[src/rtl/uart_pkg.sv]
// Shared UART types and constants: receiver state encoding, data width and
// the baud divider calculation used by both link directions.
package uart_pkg;

  localparam int UART_DATA_BITS = 8;

  typedef enum logic [2:0] {
    IDLE      = 3'd0,
    START     = 3'd1,
    DATA      = 3'd2,
    PARITY    = 3'd3,
    STOP      = 3'd4,
    WAIT_HIGH = 3'd5
  } rx_state_e;

  // Rounded clock divider for one oversample tick.
  function automatic int calc_div(input int clk_hz, input int baud, input int os);
    int den;
    den = baud * os;
    return (clk_hz + den / 2) / den;
  endfunction

endpackage

[src/rtl/uart_baud_tick.sv]
// Oversample tick generator: one-clock tick every DIV clocks, restartable
// through a synchronous clear so the receiver can phase-align to a start edge.
module uart_baud_tick #(
  parameter int DIV = 27
) (
  input  logic clk,
  input  logic rst_n,
  input  logic clr,
  output logic tick
);

  localparam int CW = (DIV > 1) ? $clog2(DIV) : 1;
  localparam logic [CW-1:0] LAST = CW'(DIV - 1);

  logic [CW-1:0] cnt;

  always_ff @(posedge clk or negedge rst_n) begin
    if (!rst_n) begin
      cnt  <= '0;
      tick <= 1'b0;
    end else if (clr) begin
      cnt  <= '0;
      tick <= 1'b0;
    end else if (cnt == LAST) begin
      cnt  <= '0;
      tick <= 1'b1;
    end else begin
      cnt  <= cnt + 1'b1;
      tick <= 1'b0;
    end
  end

endmodule

[src/rtl/uart_byte_rx.sv]
// Oversampling UART byte receiver with valid/ready output. Frame is 8N1 by
// default, 8E1 when UART_PARITY_EN is defined.
module uart_byte_rx
  import uart_pkg::*;
#(
  parameter int CLK_HZ     = 50_000_000,
  parameter int BAUD       = 115200,
  parameter int OVERSAMPLE = 16
) (
  input  logic       clk,
  input  logic       rst_n,
  input  logic       rxd,
  output logic [7:0] rx_data,
  output logic       rx_valid,
  input  logic       rx_ready,
  output logic       busy,
  output logic       frame_err,
  output logic       overrun,
  output logic       parity_err
);

  localparam int DIV = calc_div(CLK_HZ, BAUD, OVERSAMPLE);
  localparam int TW  = $clog2(OVERSAMPLE);
  localparam logic [TW-1:0] HALF_LAST = TW'(OVERSAMPLE / 2 - 1);
  localparam logic [TW-1:0] FULL_LAST = TW'(OVERSAMPLE - 1);
  localparam logic [2:0]    LAST_BIT  = 3'(UART_DATA_BITS - 1);

  rx_state_e  state;
  logic       sync1, sync2, rxd_prev;
  logic       tick;
  logic [TW-1:0] tick_cnt;
  logic [2:0] bit_cnt;
  logic [7:0] shift;
  logic       start_edge;
  logic       stop_sample;
  logic       par_bad;
  logic       deliver;

  // Two-flop synchroniser plus one history flop for falling-edge detection.
  always_ff @(posedge clk or negedge rst_n) begin
    if (!rst_n) begin
      sync1    <= 1'b1;
      sync2    <= 1'b1;
      rxd_prev <= 1'b1;
    end else begin
      sync1    <= rxd;
      sync2    <= sync1;
      rxd_prev <= sync2;
    end
  end

  assign start_edge  = (state == IDLE) && rxd_prev && !sync2;
  assign stop_sample = (state == STOP) && tick && (tick_cnt == FULL_LAST);
  assign deliver     = stop_sample && sync2 && !par_bad;

  uart_baud_tick #(.DIV(DIV)) u_tick (
    .clk   (clk),
    .rst_n (rst_n),
    .clr   (start_edge),
    .tick  (tick)
  );

  // Frame sequencing; busy and frame_err are updated with the state.
  always_ff @(posedge clk or negedge rst_n) begin
    if (!rst_n) begin
      state     <= IDLE;
      busy      <= 1'b0;
      tick_cnt  <= '0;
      bit_cnt   <= 3'd0;
      shift     <= 8'h00;
      frame_err <= 1'b0;
    end else begin
      frame_err <= 1'b0;
      case (state)
        IDLE: begin
          if (start_edge) begin
            state    <= START;
            busy     <= 1'b1;
            tick_cnt <= '0;
          end
        end
        START: begin
          if (tick) begin
            if (tick_cnt == HALF_LAST) begin
              tick_cnt <= '0;
              bit_cnt  <= 3'd0;
              if (!sync2) begin
                state <= DATA;
              end else begin
                state <= IDLE;
                busy  <= 1'b0;
              end
            end else begin
              tick_cnt <= tick_cnt + 1'b1;
            end
          end
        end
        DATA: begin
          if (tick) begin
            if (tick_cnt == FULL_LAST) begin
              tick_cnt <= '0;
              shift    <= {sync2, shift[7:1]};
              if (bit_cnt == LAST_BIT) begin
`ifdef UART_PARITY_EN
                state <= PARITY;
`else
                state <= STOP;
`endif
              end else begin
                bit_cnt <= bit_cnt + 3'd1;
              end
            end else begin
              tick_cnt <= tick_cnt + 1'b1;
            end
          end
        end
`ifdef UART_PARITY_EN
        PARITY: begin
          if (tick) begin
            if (tick_cnt == FULL_LAST) begin
              tick_cnt <= '0;
              state    <= STOP;
            end else begin
              tick_cnt <= tick_cnt + 1'b1;
            end
          end
        end
`endif
        STOP: begin
          if (tick) begin
            if (tick_cnt == FULL_LAST) begin
              tick_cnt <= '0;
              if (sync2) begin
                state <= IDLE;
                busy  <= 1'b0;
              end else begin
                frame_err <= 1'b1;
                state     <= WAIT_HIGH;
              end
            end else begin
              tick_cnt <= tick_cnt + 1'b1;
            end
          end
        end
        WAIT_HIGH: begin
          // A held-low line (break) must return high before a new start can arm.
          if (sync2) begin
            state <= IDLE;
            busy  <= 1'b0;
          end
        end
        default: begin
          state <= IDLE;
          busy  <= 1'b0;
        end
      endcase
    end
  end

  // Output holding register with handshake and overrun detection.
  always_ff @(posedge clk or negedge rst_n) begin
    if (!rst_n) begin
      rx_data  <= 8'h00;
      rx_valid <= 1'b0;
      overrun  <= 1'b0;
    end else begin
      overrun <= 1'b0;
      if (deliver) begin
        if (!rx_valid || rx_ready) begin
          rx_data  <= shift;
          rx_valid <= 1'b1;
        end else begin
          overrun <= 1'b1;
        end
      end else if (rx_valid && rx_ready) begin
        rx_valid <= 1'b0;
      end
    end
  end

`ifdef UART_PARITY_EN
  logic parity_bit;
  logic par_sample;

  assign par_sample = (state == PARITY) && tick && (tick_cnt == FULL_LAST);
  assign par_bad    = parity_bit ^ (^shift);

  // Even-parity capture; the error is reported together with the stop result.
  always_ff @(posedge clk or negedge rst_n) begin
    if (!rst_n) begin
      parity_bit <= 1'b0;
      parity_err <= 1'b0;
    end else begin
      parity_err <= 1'b0;
      if (par_sample) begin
        parity_bit <= sync2;
      end
      if (stop_sample && par_bad) begin
        parity_err <= 1'b1;
      end
    end
  end
`else
  assign par_bad    = 1'b0;
  assign parity_err = 1'b0;
`endif

endmodule
[config.mk]
export PLATFORM = ihp-sg13g2
export DESIGN_NAME = uart_byte_rx
export DESIGN_NICKNAME = d
export VERILOG_FILES = /design/src/rtl/uart_pkg.sv /design/src/rtl/uart_baud_tick.sv /design/src/rtl/uart_byte_rx.sv
export SDC_FILE = /design/constraint.sdc
export NUM_CORES = 1
export LEC_CHECK = 0
export ABC_AREA = 1
export BUFFER_PORTS_ARGS = -buffer_cell sg13g2_buf_2
export CORE_MARGIN = 20
export CORE_UTILIZATION = 52
export CTS_CLUSTER_SIZE = 7
export DETAILED_ROUTE_END_ITERATION = 8
export PLACE_DENSITY = 0.77
export SETUP_SLACK_MARGIN = 0.02
export SYNTH_ARGS = -nofsm -noshare
export SYNTH_HDL_FRONTEND = slang
export SYNTH_SLANG_ARGS = --single-unit
[constraint.sdc]
create_clock -name clk -period 1.1 [get_ports clk]
set_clock_uncertainty 0.1 [all_clocks]
set_input_delay 0.22 -clock clk [delete_from_list [all_inputs] [get_ports clk]]
set_output_delay 0.22 -clock clk [all_outputs]
set_load 0.01 [all_outputs]
==> results of run 1 <==
==> registers in the layout, indices dropped and copies added (netlist names), 3 cells and up <==
name	flops
state	3
tick_cnt	4
bit_cnt	3
u_tick.cnt	5
shift	8
rx_data	8
==> metrics by stage <==
stage | cells | setup WS (ns) | util, % | instance area [um2] | TNS [ns]
3_5_place_dp | 248 | -0.02424 | 60.76 | 3616 | -0.1186
6_report | 271 | 0.004219 | 68.02 | 4048 | 0
3_3_place_gp | 248 | 0.006298 | 60.76 | 3616 | 0
4_1_cts | 262 | 0.0007814 | 64.12 | 3816 | 0
2_1_floorplan | 205 | 0.06877 | - | 3251 | 0
5_1_grt | 271 | -0.07752 | 68.02 | 4048 | -1.232
==> repair_timing <==
action | 4_1_cts | 5_1_grt
setup buffers | 4 | 8
endpoints found under the setup margin | 21 | 34
gates cloned | 0 | 0
hold buffers | 0 | 1
endpoints found under the hold margin | 0 | 1
pin swaps | 6 | 10
resized for setup | 7 | 37
==> critical path, cell delays in order (launching register included) <==
cell and delay, ns:
dfrbpq_2 0.19, buf_1 0.07, nor2b_2 0.12, nand3_1 0.14, a21oi_2 0.11, buf_8 0.10
nand2_2 0.07, nand2_1 0.04, nand2_1 0.04
==> worst paths after layout <==
kind | start | to | slack [ns] | cells past startpoint
worst max-delay path | tick_cnt[2] | bit_cnt[1] | 0.004 | 8
worst min-delay path | rst_n | sync1 | 0.11 | 1
worst max register to register | tick_cnt[2] | bit_cnt[1] | 0.004 | 8
worst min register to register | sync1 | sync2 | 0.12 | 0
max in group asynchronous | rst_n | frame_err | 0.52 | 3
min in group clk | sync1 | sync2 | 0.12 | 0
==> power by group through the flow <==
stage          clock network (mW)  logic, mW  registers (mW)
2_1_floorplan                   0      0.529            2.34
3_3_place_gp                    0      0.754            2.36
3_5_place_dp                    0      0.776            2.36
4_1_cts                     0.601      0.842            2.35
5_1_grt                     0.647       1.04            2.37
6_report                    0.581      0.932            2.36
==> cell families after synthesis <==
| group | Yosys count | share of synthesized area, % |
|---|---|---|
| AO/OA/AOI/OAI | 24 | 6.864 |
| buffers and inverters | 28 | 5.134 |
| flip-flops | 39 | 58.76 |
| multiplexers | 1 | 0.5580 |
| other | 1 | 0.2232 |
| AND/OR/NAND/NOR | 112 | 28.46 |
==> cell type report <==
class                   instances  area [um2]
flip-flops and latches         39        1921
fillers                       288        1903
multi-input cells             137        1272
repair buffers                 59       571.5
inverters                      25       139.7
clock buffers                   9       130.6
tie cells                       1       7.258
clock inverters                 1       5.443
==> Yosys cell counts (all sizes together) <==
library cell,n,area [um2]
nand2,56,428.2
dfrbpq,39,1911
inv,25,136.1
nor2,25,188.7
o21ai,14,127.0
nand3,13,117.9
a21oi,10,96.16
nor3,8,87.09
nor2b,7,74.39
buf,3,30.84
nand2b,2,18.14
mux2,1,18.14
nor4,1,10.89
tielo,1,7.258
==> routing by layer <==
layer   up-vias  global-route usage, %  routed length, um
Metal5        -                      0                  0
Metal4        0                      0                 39
Metal3        8                  7.823               2133
Metal2      602                  11.87               2735
Metal1      817                      -                  -
==> results.json, run 1 <==
{
  "grt_pass1_wl_mm": 7.675,
  "drtPass1Iterations": 4,
  "port_buffers": 15,
  "crit_type": "reg -> reg",
  "ir_drop_uv": 26200,
  "vias": 1427,
  "fp.dieW_um": 119.1,
  "relSlewSlack_pct": 93.21,
  "drc": 0,
  "rsz0062_at_grt": "true",
  "wire_per_inst_um": 18.11,
  "place_congestion": 0.4832,
  "hp-class": "in -> async",
  "cts_tree": "built",
  "clock-sinks": 39,
  "power_switching_uw": 917.7,
  "outcome": "completed",
  "gr-usage-all-layers_pct": 4.793,
  "core-area_mm2": 0.005951,
  "p_clk_share_pct": 15.0,
  "clock_latency_ns": 0.21,
  "final_common_cell": "nand2_1",
  "clockBufferDepth": 2,
  "drtIter0Drc": 78,
  "p_leak_nw": 144.2,
  "final_cell_mix": "36 x nand2_1, 33 x dfrbpq_1, 27 x buf_1, 25 x buf_2, 24 x inv_1",
  "drv_fanout": 0,
  "synth_nets": 209,
  "clkTransAtPathRegs_ns": 0.04,
  "powerDensity_mw_per_mm2": 956.3,
  "first_global_vias": 1389,
  "cts_buffers": 9,
  "synth_area_mm2": 0.003251,
  "placementRows": 20,
  "initial_utilization_pct": 54.63,
  "wirelength_mm": 4.908,
  "grt_max_degree": 9,
  "slew_viol_final": 0,
  "p_sw_share_pct": 23.71,
  "path_max_fanout": 8,
  "cp-end-kind": "flip-flop",
  "drive_gt1_share_pct": 32.47,
  "finalPower_mw": 3.871,
  "period_minus_slack_ns": 1.096,
  "dieArea_mm2": 0.01418,
  "viasPerCell": 5.266,
  "seq_area_frac_synth_pct": 58.76,
  "ioPinCount": 17,
  "overflow": 0,
  "synth_cell_types": 21,
  "synth_area_per_cell_um2": 15.86,
  "power_frac_comb_pct": 24.1,
  "worst_pin_slew_ns": 0.1703,
  "tap-cell-count": 0,
  "antenna_found_initial": 0,
  "yosys_warnings": 1,
  "whs_ns": 0.1097,
  "startpoint_type": "flip-flop",
  "htreeDepth": 3,
  "seq_power_share_pct": 60.9,
  "drv_cap": 0,
  "worstPathRequired_ns": 1.10,
  "syn_to_final_growth_pct": 24.50,
  "fmax_mhz": 912.6,
  "worstPathArrival_ns": 1.09,
  "finalCritPeriodShare_pct": 99.62,
  "synth_seq_cells": 39,
  "root_buffer": "buf_4",
  "die_y_um": 119.1,
  "synth_cells": 205,
  "intPower_mw": 2.953,
  "dp_hpwl_mm": 3.662,
  "ant_nets": 0,
  "diodes": 0,
  "setup_violations": 0,
  "hold_viol": 0,
  "fin_nets": 276
}
Note: power is estimated with default switching activity, not from simulation.
==> run 2, diff against run 1 <==
SETUP_SLACK_MARGIN = 0.15   (was 0.02)
==> run 2 against run 1 <==
Effect of this change: final area increased by 4.2%; setup slack got worse by 0.0025 ns; sequential share of layout area decreased by 1.9 points; utilization increased by 2.9 points; critical path type unchanged; hold slack got worse by 0.0058 ns; global-route usage increased by 0.42 points; combinational power increased by 11%.
==> results.json, run 2 (synthesis results as in run 1) <==
{
  "htreeDepth": 3,
  "clock-sinks": 39,
  "finalNonFillerCells": 290,
  "fin_nets": 289,
  "overflow": 0,
  "top_regs": "rx_data: 8 flops, shift: 8 flops, u_tick.cnt: 5 flops",
  "first_global_vias": 1455,
  "fmax_mhz": 910.5,
  "fp.dieW_um": 119.1,
  "drtPass1Iterations": 4,
  "slew_viol_final": 0,
  "grt_max_degree": 9,
  "wire_per_inst_um": 18.03,
  "viasPerCell": 5.190,
  "die_y_um": 119.1,
  "final_cell_mix": "44 x buf_1, 36 x nand2_1, 32 x dfrbpq_1, 27 x buf_2, 23 x inv_1",
  "cp_cell_sequence": "nand2_2 > nor2b_2 > nand3_1 > buf_1 > buf_1 > buf_1 > buf_1 > buf_1 > nor2_2",
  "grt_pass1_wl_mm": 8.186,
  "powerDensity_mw_per_mm2": 965.8,
  "placed_cells": 247,
  "worstPathRequired_ns": 1.10,
  "worstPathArrival_ns": 1.09,
  "clock_latency_ns": 0.22,
  "dieArea_mm2": 0.01418,
  "cts_buffers": 9,
  "hp-class": "reg -> reg",
  "dp_hpwl_mm": 3.495,
  "drv_cap": 0,
  "initial_utilization_pct": 54.63,
  "port_buffers": 15,
  "final_common_cell": "buf_1",
  "slowest_delay_ns": 0.20,
  "post-place-ws_ns": -0.01716,
  "vias": 1505,
  "path_max_fanout": 3,
  "drtIter0Drc": 45,
  "clockBufferDepth": 2,
  "outcome": "completed",
  "cpMaxStageDelayCell": "dfrbpq_2",
  "antenna_found_initial": 0,
  "finalCritPeriodShare_pct": 99.85,
  "worst_pin_slew_ns": 0.2053,
  "drive_gt1_share_pct": 33.79,
  "crit_top_cell": "buf_1",
  "gr-usage-all-layers_pct": 5.210,
  "period_minus_slack_ns": 1.098,
  "wirelength_mm": 5.230,
  "placementRows": 20,
  "ir_drop_uv": 13280,
  "place_congestion": 0.4740,
  "crit_type": "reg -> reg",
  "relSlewSlack_pct": 91.81,
  "hold_viol": 0,
  "drv_fanout": 0,
  "p_leak_nw": 135.7,
  "finalWorstSetupSlack_ns": 0.001675,
  "startpoint_type": "flip-flop",
  "setup_violations": 0,
  "core-area_mm2": 0.005951,
  "ioPinCount": 17,
  "cp-end-kind": "flip-flop",
  "ant_nets": 0,
  "root_buffer": "buf_4",
  "drc": 0,
  "rsz0062_at_grt": "true",
  "diodes": 0,
  "syn_to_final_growth_pct": 29.74,
  "r2r_slack_ns": 0.002,
  "tap-cell-count": 0,
  "clkTransAtPathRegs_ns": 0.04,
  "cts_tree": "built"
}
run 2: changes by cell type in the layout (fill, tap and decap cells not counted), sizes merged:
cell and delta:
buf +19
run 2: metal layers:
| metal | GRT usage [%] | wire length, um |
|---|---|---|
| Metal5 | 0 | 0 |
| Metal4 | 0 | 141 |
| Metal3 | 8.509 | 2263 |
| Metal2 | 12.89 | 2825 |
run 2: area by class of cell:
type | instances | area [um2]
flip-flops and latches | 39 | 1923
repair buffers | 72 | 660.4
clock inverters | 1 | 5.443
tie cells | 1 | 7.258
multi-input cells | 137 | 1306
clock buffers | 15 | 174.2
inverters | 25 | 141.5
fillers | 277 | 1733
run 2: power by group:
part	internal (mW)	switching [mW]
sequential	2.23	0.117
clock	0.364	0.328
combinational	0.469	0.562
total	3.07	1.01
run 2: final timing paths:
| kind | to | startpoint | cells past startpoint |
|---|---|---|---|
| worst max-delay path | frame_err | tick_cnt[0] | 9 |
| worst min-delay path | sync2 | sync1 | 0 |
| worst max register to register | frame_err | tick_cnt[0] | 9 |
| worst min register to register | sync2 | sync1 | 0 |
| max in group asynchronous | tick_cnt[0] | rst_n | 2 |
| min in group asynchronous | state[2] | rst_n | 1 |
run 2: per-stage QoR:
stage | hold WS [ns] | cell area, um2 | TNS, ns | utilization (%) | power (mW)
floorplan | 0.08358 | 3299 | 0 | - | 2.887
global placement | 0.08638 | 3640 | -0.04864 | 61.16 | 3.106
detailed placement | 0.09370 | 3640 | -0.04276 | 61.16 | 3.118
CTS | 0.1043 | 4048 | -0.003759 | 68.02 | 3.930
global route | 0.1091 | 4218 | -1.075 | 70.88 | 4.282
finish | 0.1039 | 4218 | 0 | 70.88 | 4.074
run 2: timing repair:
item / CTS / global route
setup endpoints to repair: 31 / 34
hold buffers: 1 / 0
gates cloned: 0 / 0
pin swaps: 15 / 11
setup buffers: 18 / 8
hold endpoints to repair: 1 / 0
resized for setup: 20 / 24
run 2: critical path, delay by kind of cell, from the launching register on:
family                 cells  cell delay (ns)
buffers and inverters      5             0.35
AND/OR/NAND/NOR            4             0.33
flip-flops                 1             0.20
==> run 3, diff against run 2 <==
CORE_UTILIZATION = 54   (was 52)
CTS_BUF_LIST = sg13g2_buf_2 sg13g2_buf_4 sg13g2_buf_8   (was default)
PLACE_DENSITY = 0.79   (was 0.77)
SKIP_CTS_REPAIR_TIMING = 1   (was default)
==> run 3 against run 2 <==
Effect of this change: the run now ends with negative setup slack unresolved; total power is 2.6% higher; count of clock-buffer cells in the layout did not move; largest power group unchanged; clock power rose by 5.2%; sequential share of layout area rose by 0.94 points; first-iteration DRC count rose by 64%.
==> results.json, run 3 (synthesis results as in run 1) <==
{
  "outcome": "finished, violations left",
  "violations": "negative setup slack",
  "die_y_um": 117.6,
  "finalNonFillerCells": 281,
  "final_common_cell": "buf_1",
  "slew_viol_final": 0,
  "ioPinCount": 17,
  "r2r_cells": 6,
  "cpMaxStageDelayCell": "dfrbpq_2",
  "tap-cell-count": 0,
  "top_regs": "rx_data: 8 flops, shift: 8 flops, u_tick.cnt: 5 flops",
  "seq_power_share_pct": 56.8,
  "drv_fanout": 0,
  "cp_cell_sequence": "nand3_1 > nor3_2 > buf_2 > nand2_2 > buf_1 > mux2_1",
  "ir_drop_uv": 9070,
  "slowest_delay_ns": 0.21,
  "placed_cells": 243,
  "period_minus_slack_ns": 1.110,
  "setup_violations": 3,
  "final_cell_mix": "36 x buf_1, 33 x nand2_1, 31 x dfrbpq_1, 29 x buf_2",
  "dieArea_mm2": 0.01383,
  "placementRows": 19,
  "timing.rr.end": "shift[0]",
  "rr_startpoint": "tick_cnt[1]",
  "hp-class": "reg -> reg",
  "fmax_mhz": 901.0,
  "core-area_mm2": 0.005550,
  "place_congestion": 0.4881,
  "worst_pin_slew_ns": 0.2006,
  "finalWorstSetupSlack_ns": -0.009874,
  "finalPower_mw": 4.180,
  "grt_pass1_wl_mm": 8.006,
  "setup_tns_ns": -0.01346,
  "fp.dieW_um": 117.6,
  "startpoint": "tick_cnt[1]",
  "fin_util_pct": 74.53,
  "p_clk_share_pct": 17.4,
  "rsz0062_at_grt": "true",
  "overflow": 0,
  "antenna_found_initial": 0,
  "whs_ns": 0.09757,
  "worstPathRequired_ns": 1.10,
  "power_frac_comb_pct": 25.8,
  "clock_latency_ns": 0.22,
  "port_buffers": 15,
  "drc": 0,
  "first_global_vias": 1461,
  "drtPass1Iterations": 4,
  "cts_buffers": 9,
  "crit_type": "reg -> reg",
  "hold_depth": 0,
  "p_sw_share_pct": 24.87,
  "root_buffer": "buf_4",
  "vias": 1537,
  "final_area_mm2": 0.004137,
  "gr-usage-all-layers_pct": 5.182,
  "syn_to_final_growth_pct": 27.23,
  "initial_utilization_pct": 58.58,
  "p_leak_nw": 117.6,
  "hold_end": "sync2",
  "htreeDepth": 3,
  "power_switching_mw": 1.039,
  "ant_nets": 0,
  "drive_gt1_share_pct": 35.23,
  "cp-end-kind": "flip-flop",
  "viasPerCell": 5.470,
  "powerDensity_mw_per_mm2": 1010,
  "clock-sinks": 39,
  "cts_tree": "built",
  "post-place-ws_ns": 0.0003547,
  "drtIter0Drc": 74,
  "intPower_mw": 3.140,
  "drv_cap": 0,
  "clkTransAtPathRegs_ns": 0.04,
  "hp-start": "sync1",
  "fillCellCount": 230,
  "dpl_cell_area_mm2": 0.003589,
  "finalCritPeriodShare_pct": 100.9,
  "dp_hpwl_mm": 3.716,
  "wire_per_inst_um": 19.32,
  "clockBufferDepth": 2,
  "hold_viol": 0,
  "fin_nets": 280,
  "grt_max_degree": 9,
  "diodes": 0,
  "wirelength_mm": 5.429,
  "r2r_slack_ns": -0.01,
  "worstPathArrival_ns": 1.11,
  "startpoint_type": "flip-flop",
  "path_max_fanout": 3,
  "relSlewSlack_pct": 92.00
}
## run 3: power groups by stage
| stage | clock network [mW] | logic (mW) | registers (mW) |
|---|---|---|---|
| 3_3_place_gp | 0 | 0.743 | 2.36 |
| 2_1_floorplan | 0 | 0.534 | 2.35 |
| 6_report | 0.728 | 1.08 | 2.37 |
| 3_5_place_dp | 0 | 0.763 | 2.37 |
| 4_1_cts | 0.750 | 0.770 | 2.35 |
| 5_1_grt | 0.803 | 1.19 | 2.39 |
## run 3: worst max path at each step
stage          cells past startpoint  slack (ns)           to
2_1_floorplan                      7         0.1  tick_cnt[1]
3_3_place_gp                       8     -0.0008     state[2]
3_5_place_dp                       8      0.0004     state[0]
4_1_cts                            8      -0.007     state[0]
5_1_grt                            8       -0.08     state[0]
6_report                           6       -0.01     shift[0]
## run 3: final cells by class
type	count	area, um2	area share [%]
clock buffer	15	185.1	4.474
tie	1	7.258	0.1754
sequential	39	1925	46.54
multi-input combinational	137	1315	31.80
timing repair buffer	63	557.0	13.46
clock inverter	1	5.443	0.1316
inverter	25	141.5	3.421
## run 3: critical path: cells and delay by family (launching register included)
kind | cells | cell delay (ns)
buf+inv | 2 | 0.20
mux | 1 | 0.13
flops | 1 | 0.21
simple gates | 3 | 0.35
## run 3: per-layer routing
| metal | vias up | track usage [%] | routed length [um] | part of all wire [%] |
|---|---|---|---|---|
| Metal2 | 677 | 12.64 | 3007 | 55 |
| Metal1 | 826 | - | - | - |
| Metal4 | 0 | 0.1027 | 170 | 3.1 |
| Metal3 | 34 | 8.505 | 2251 | 41 |
| Metal5 | - | 0 | 0 | 0 |
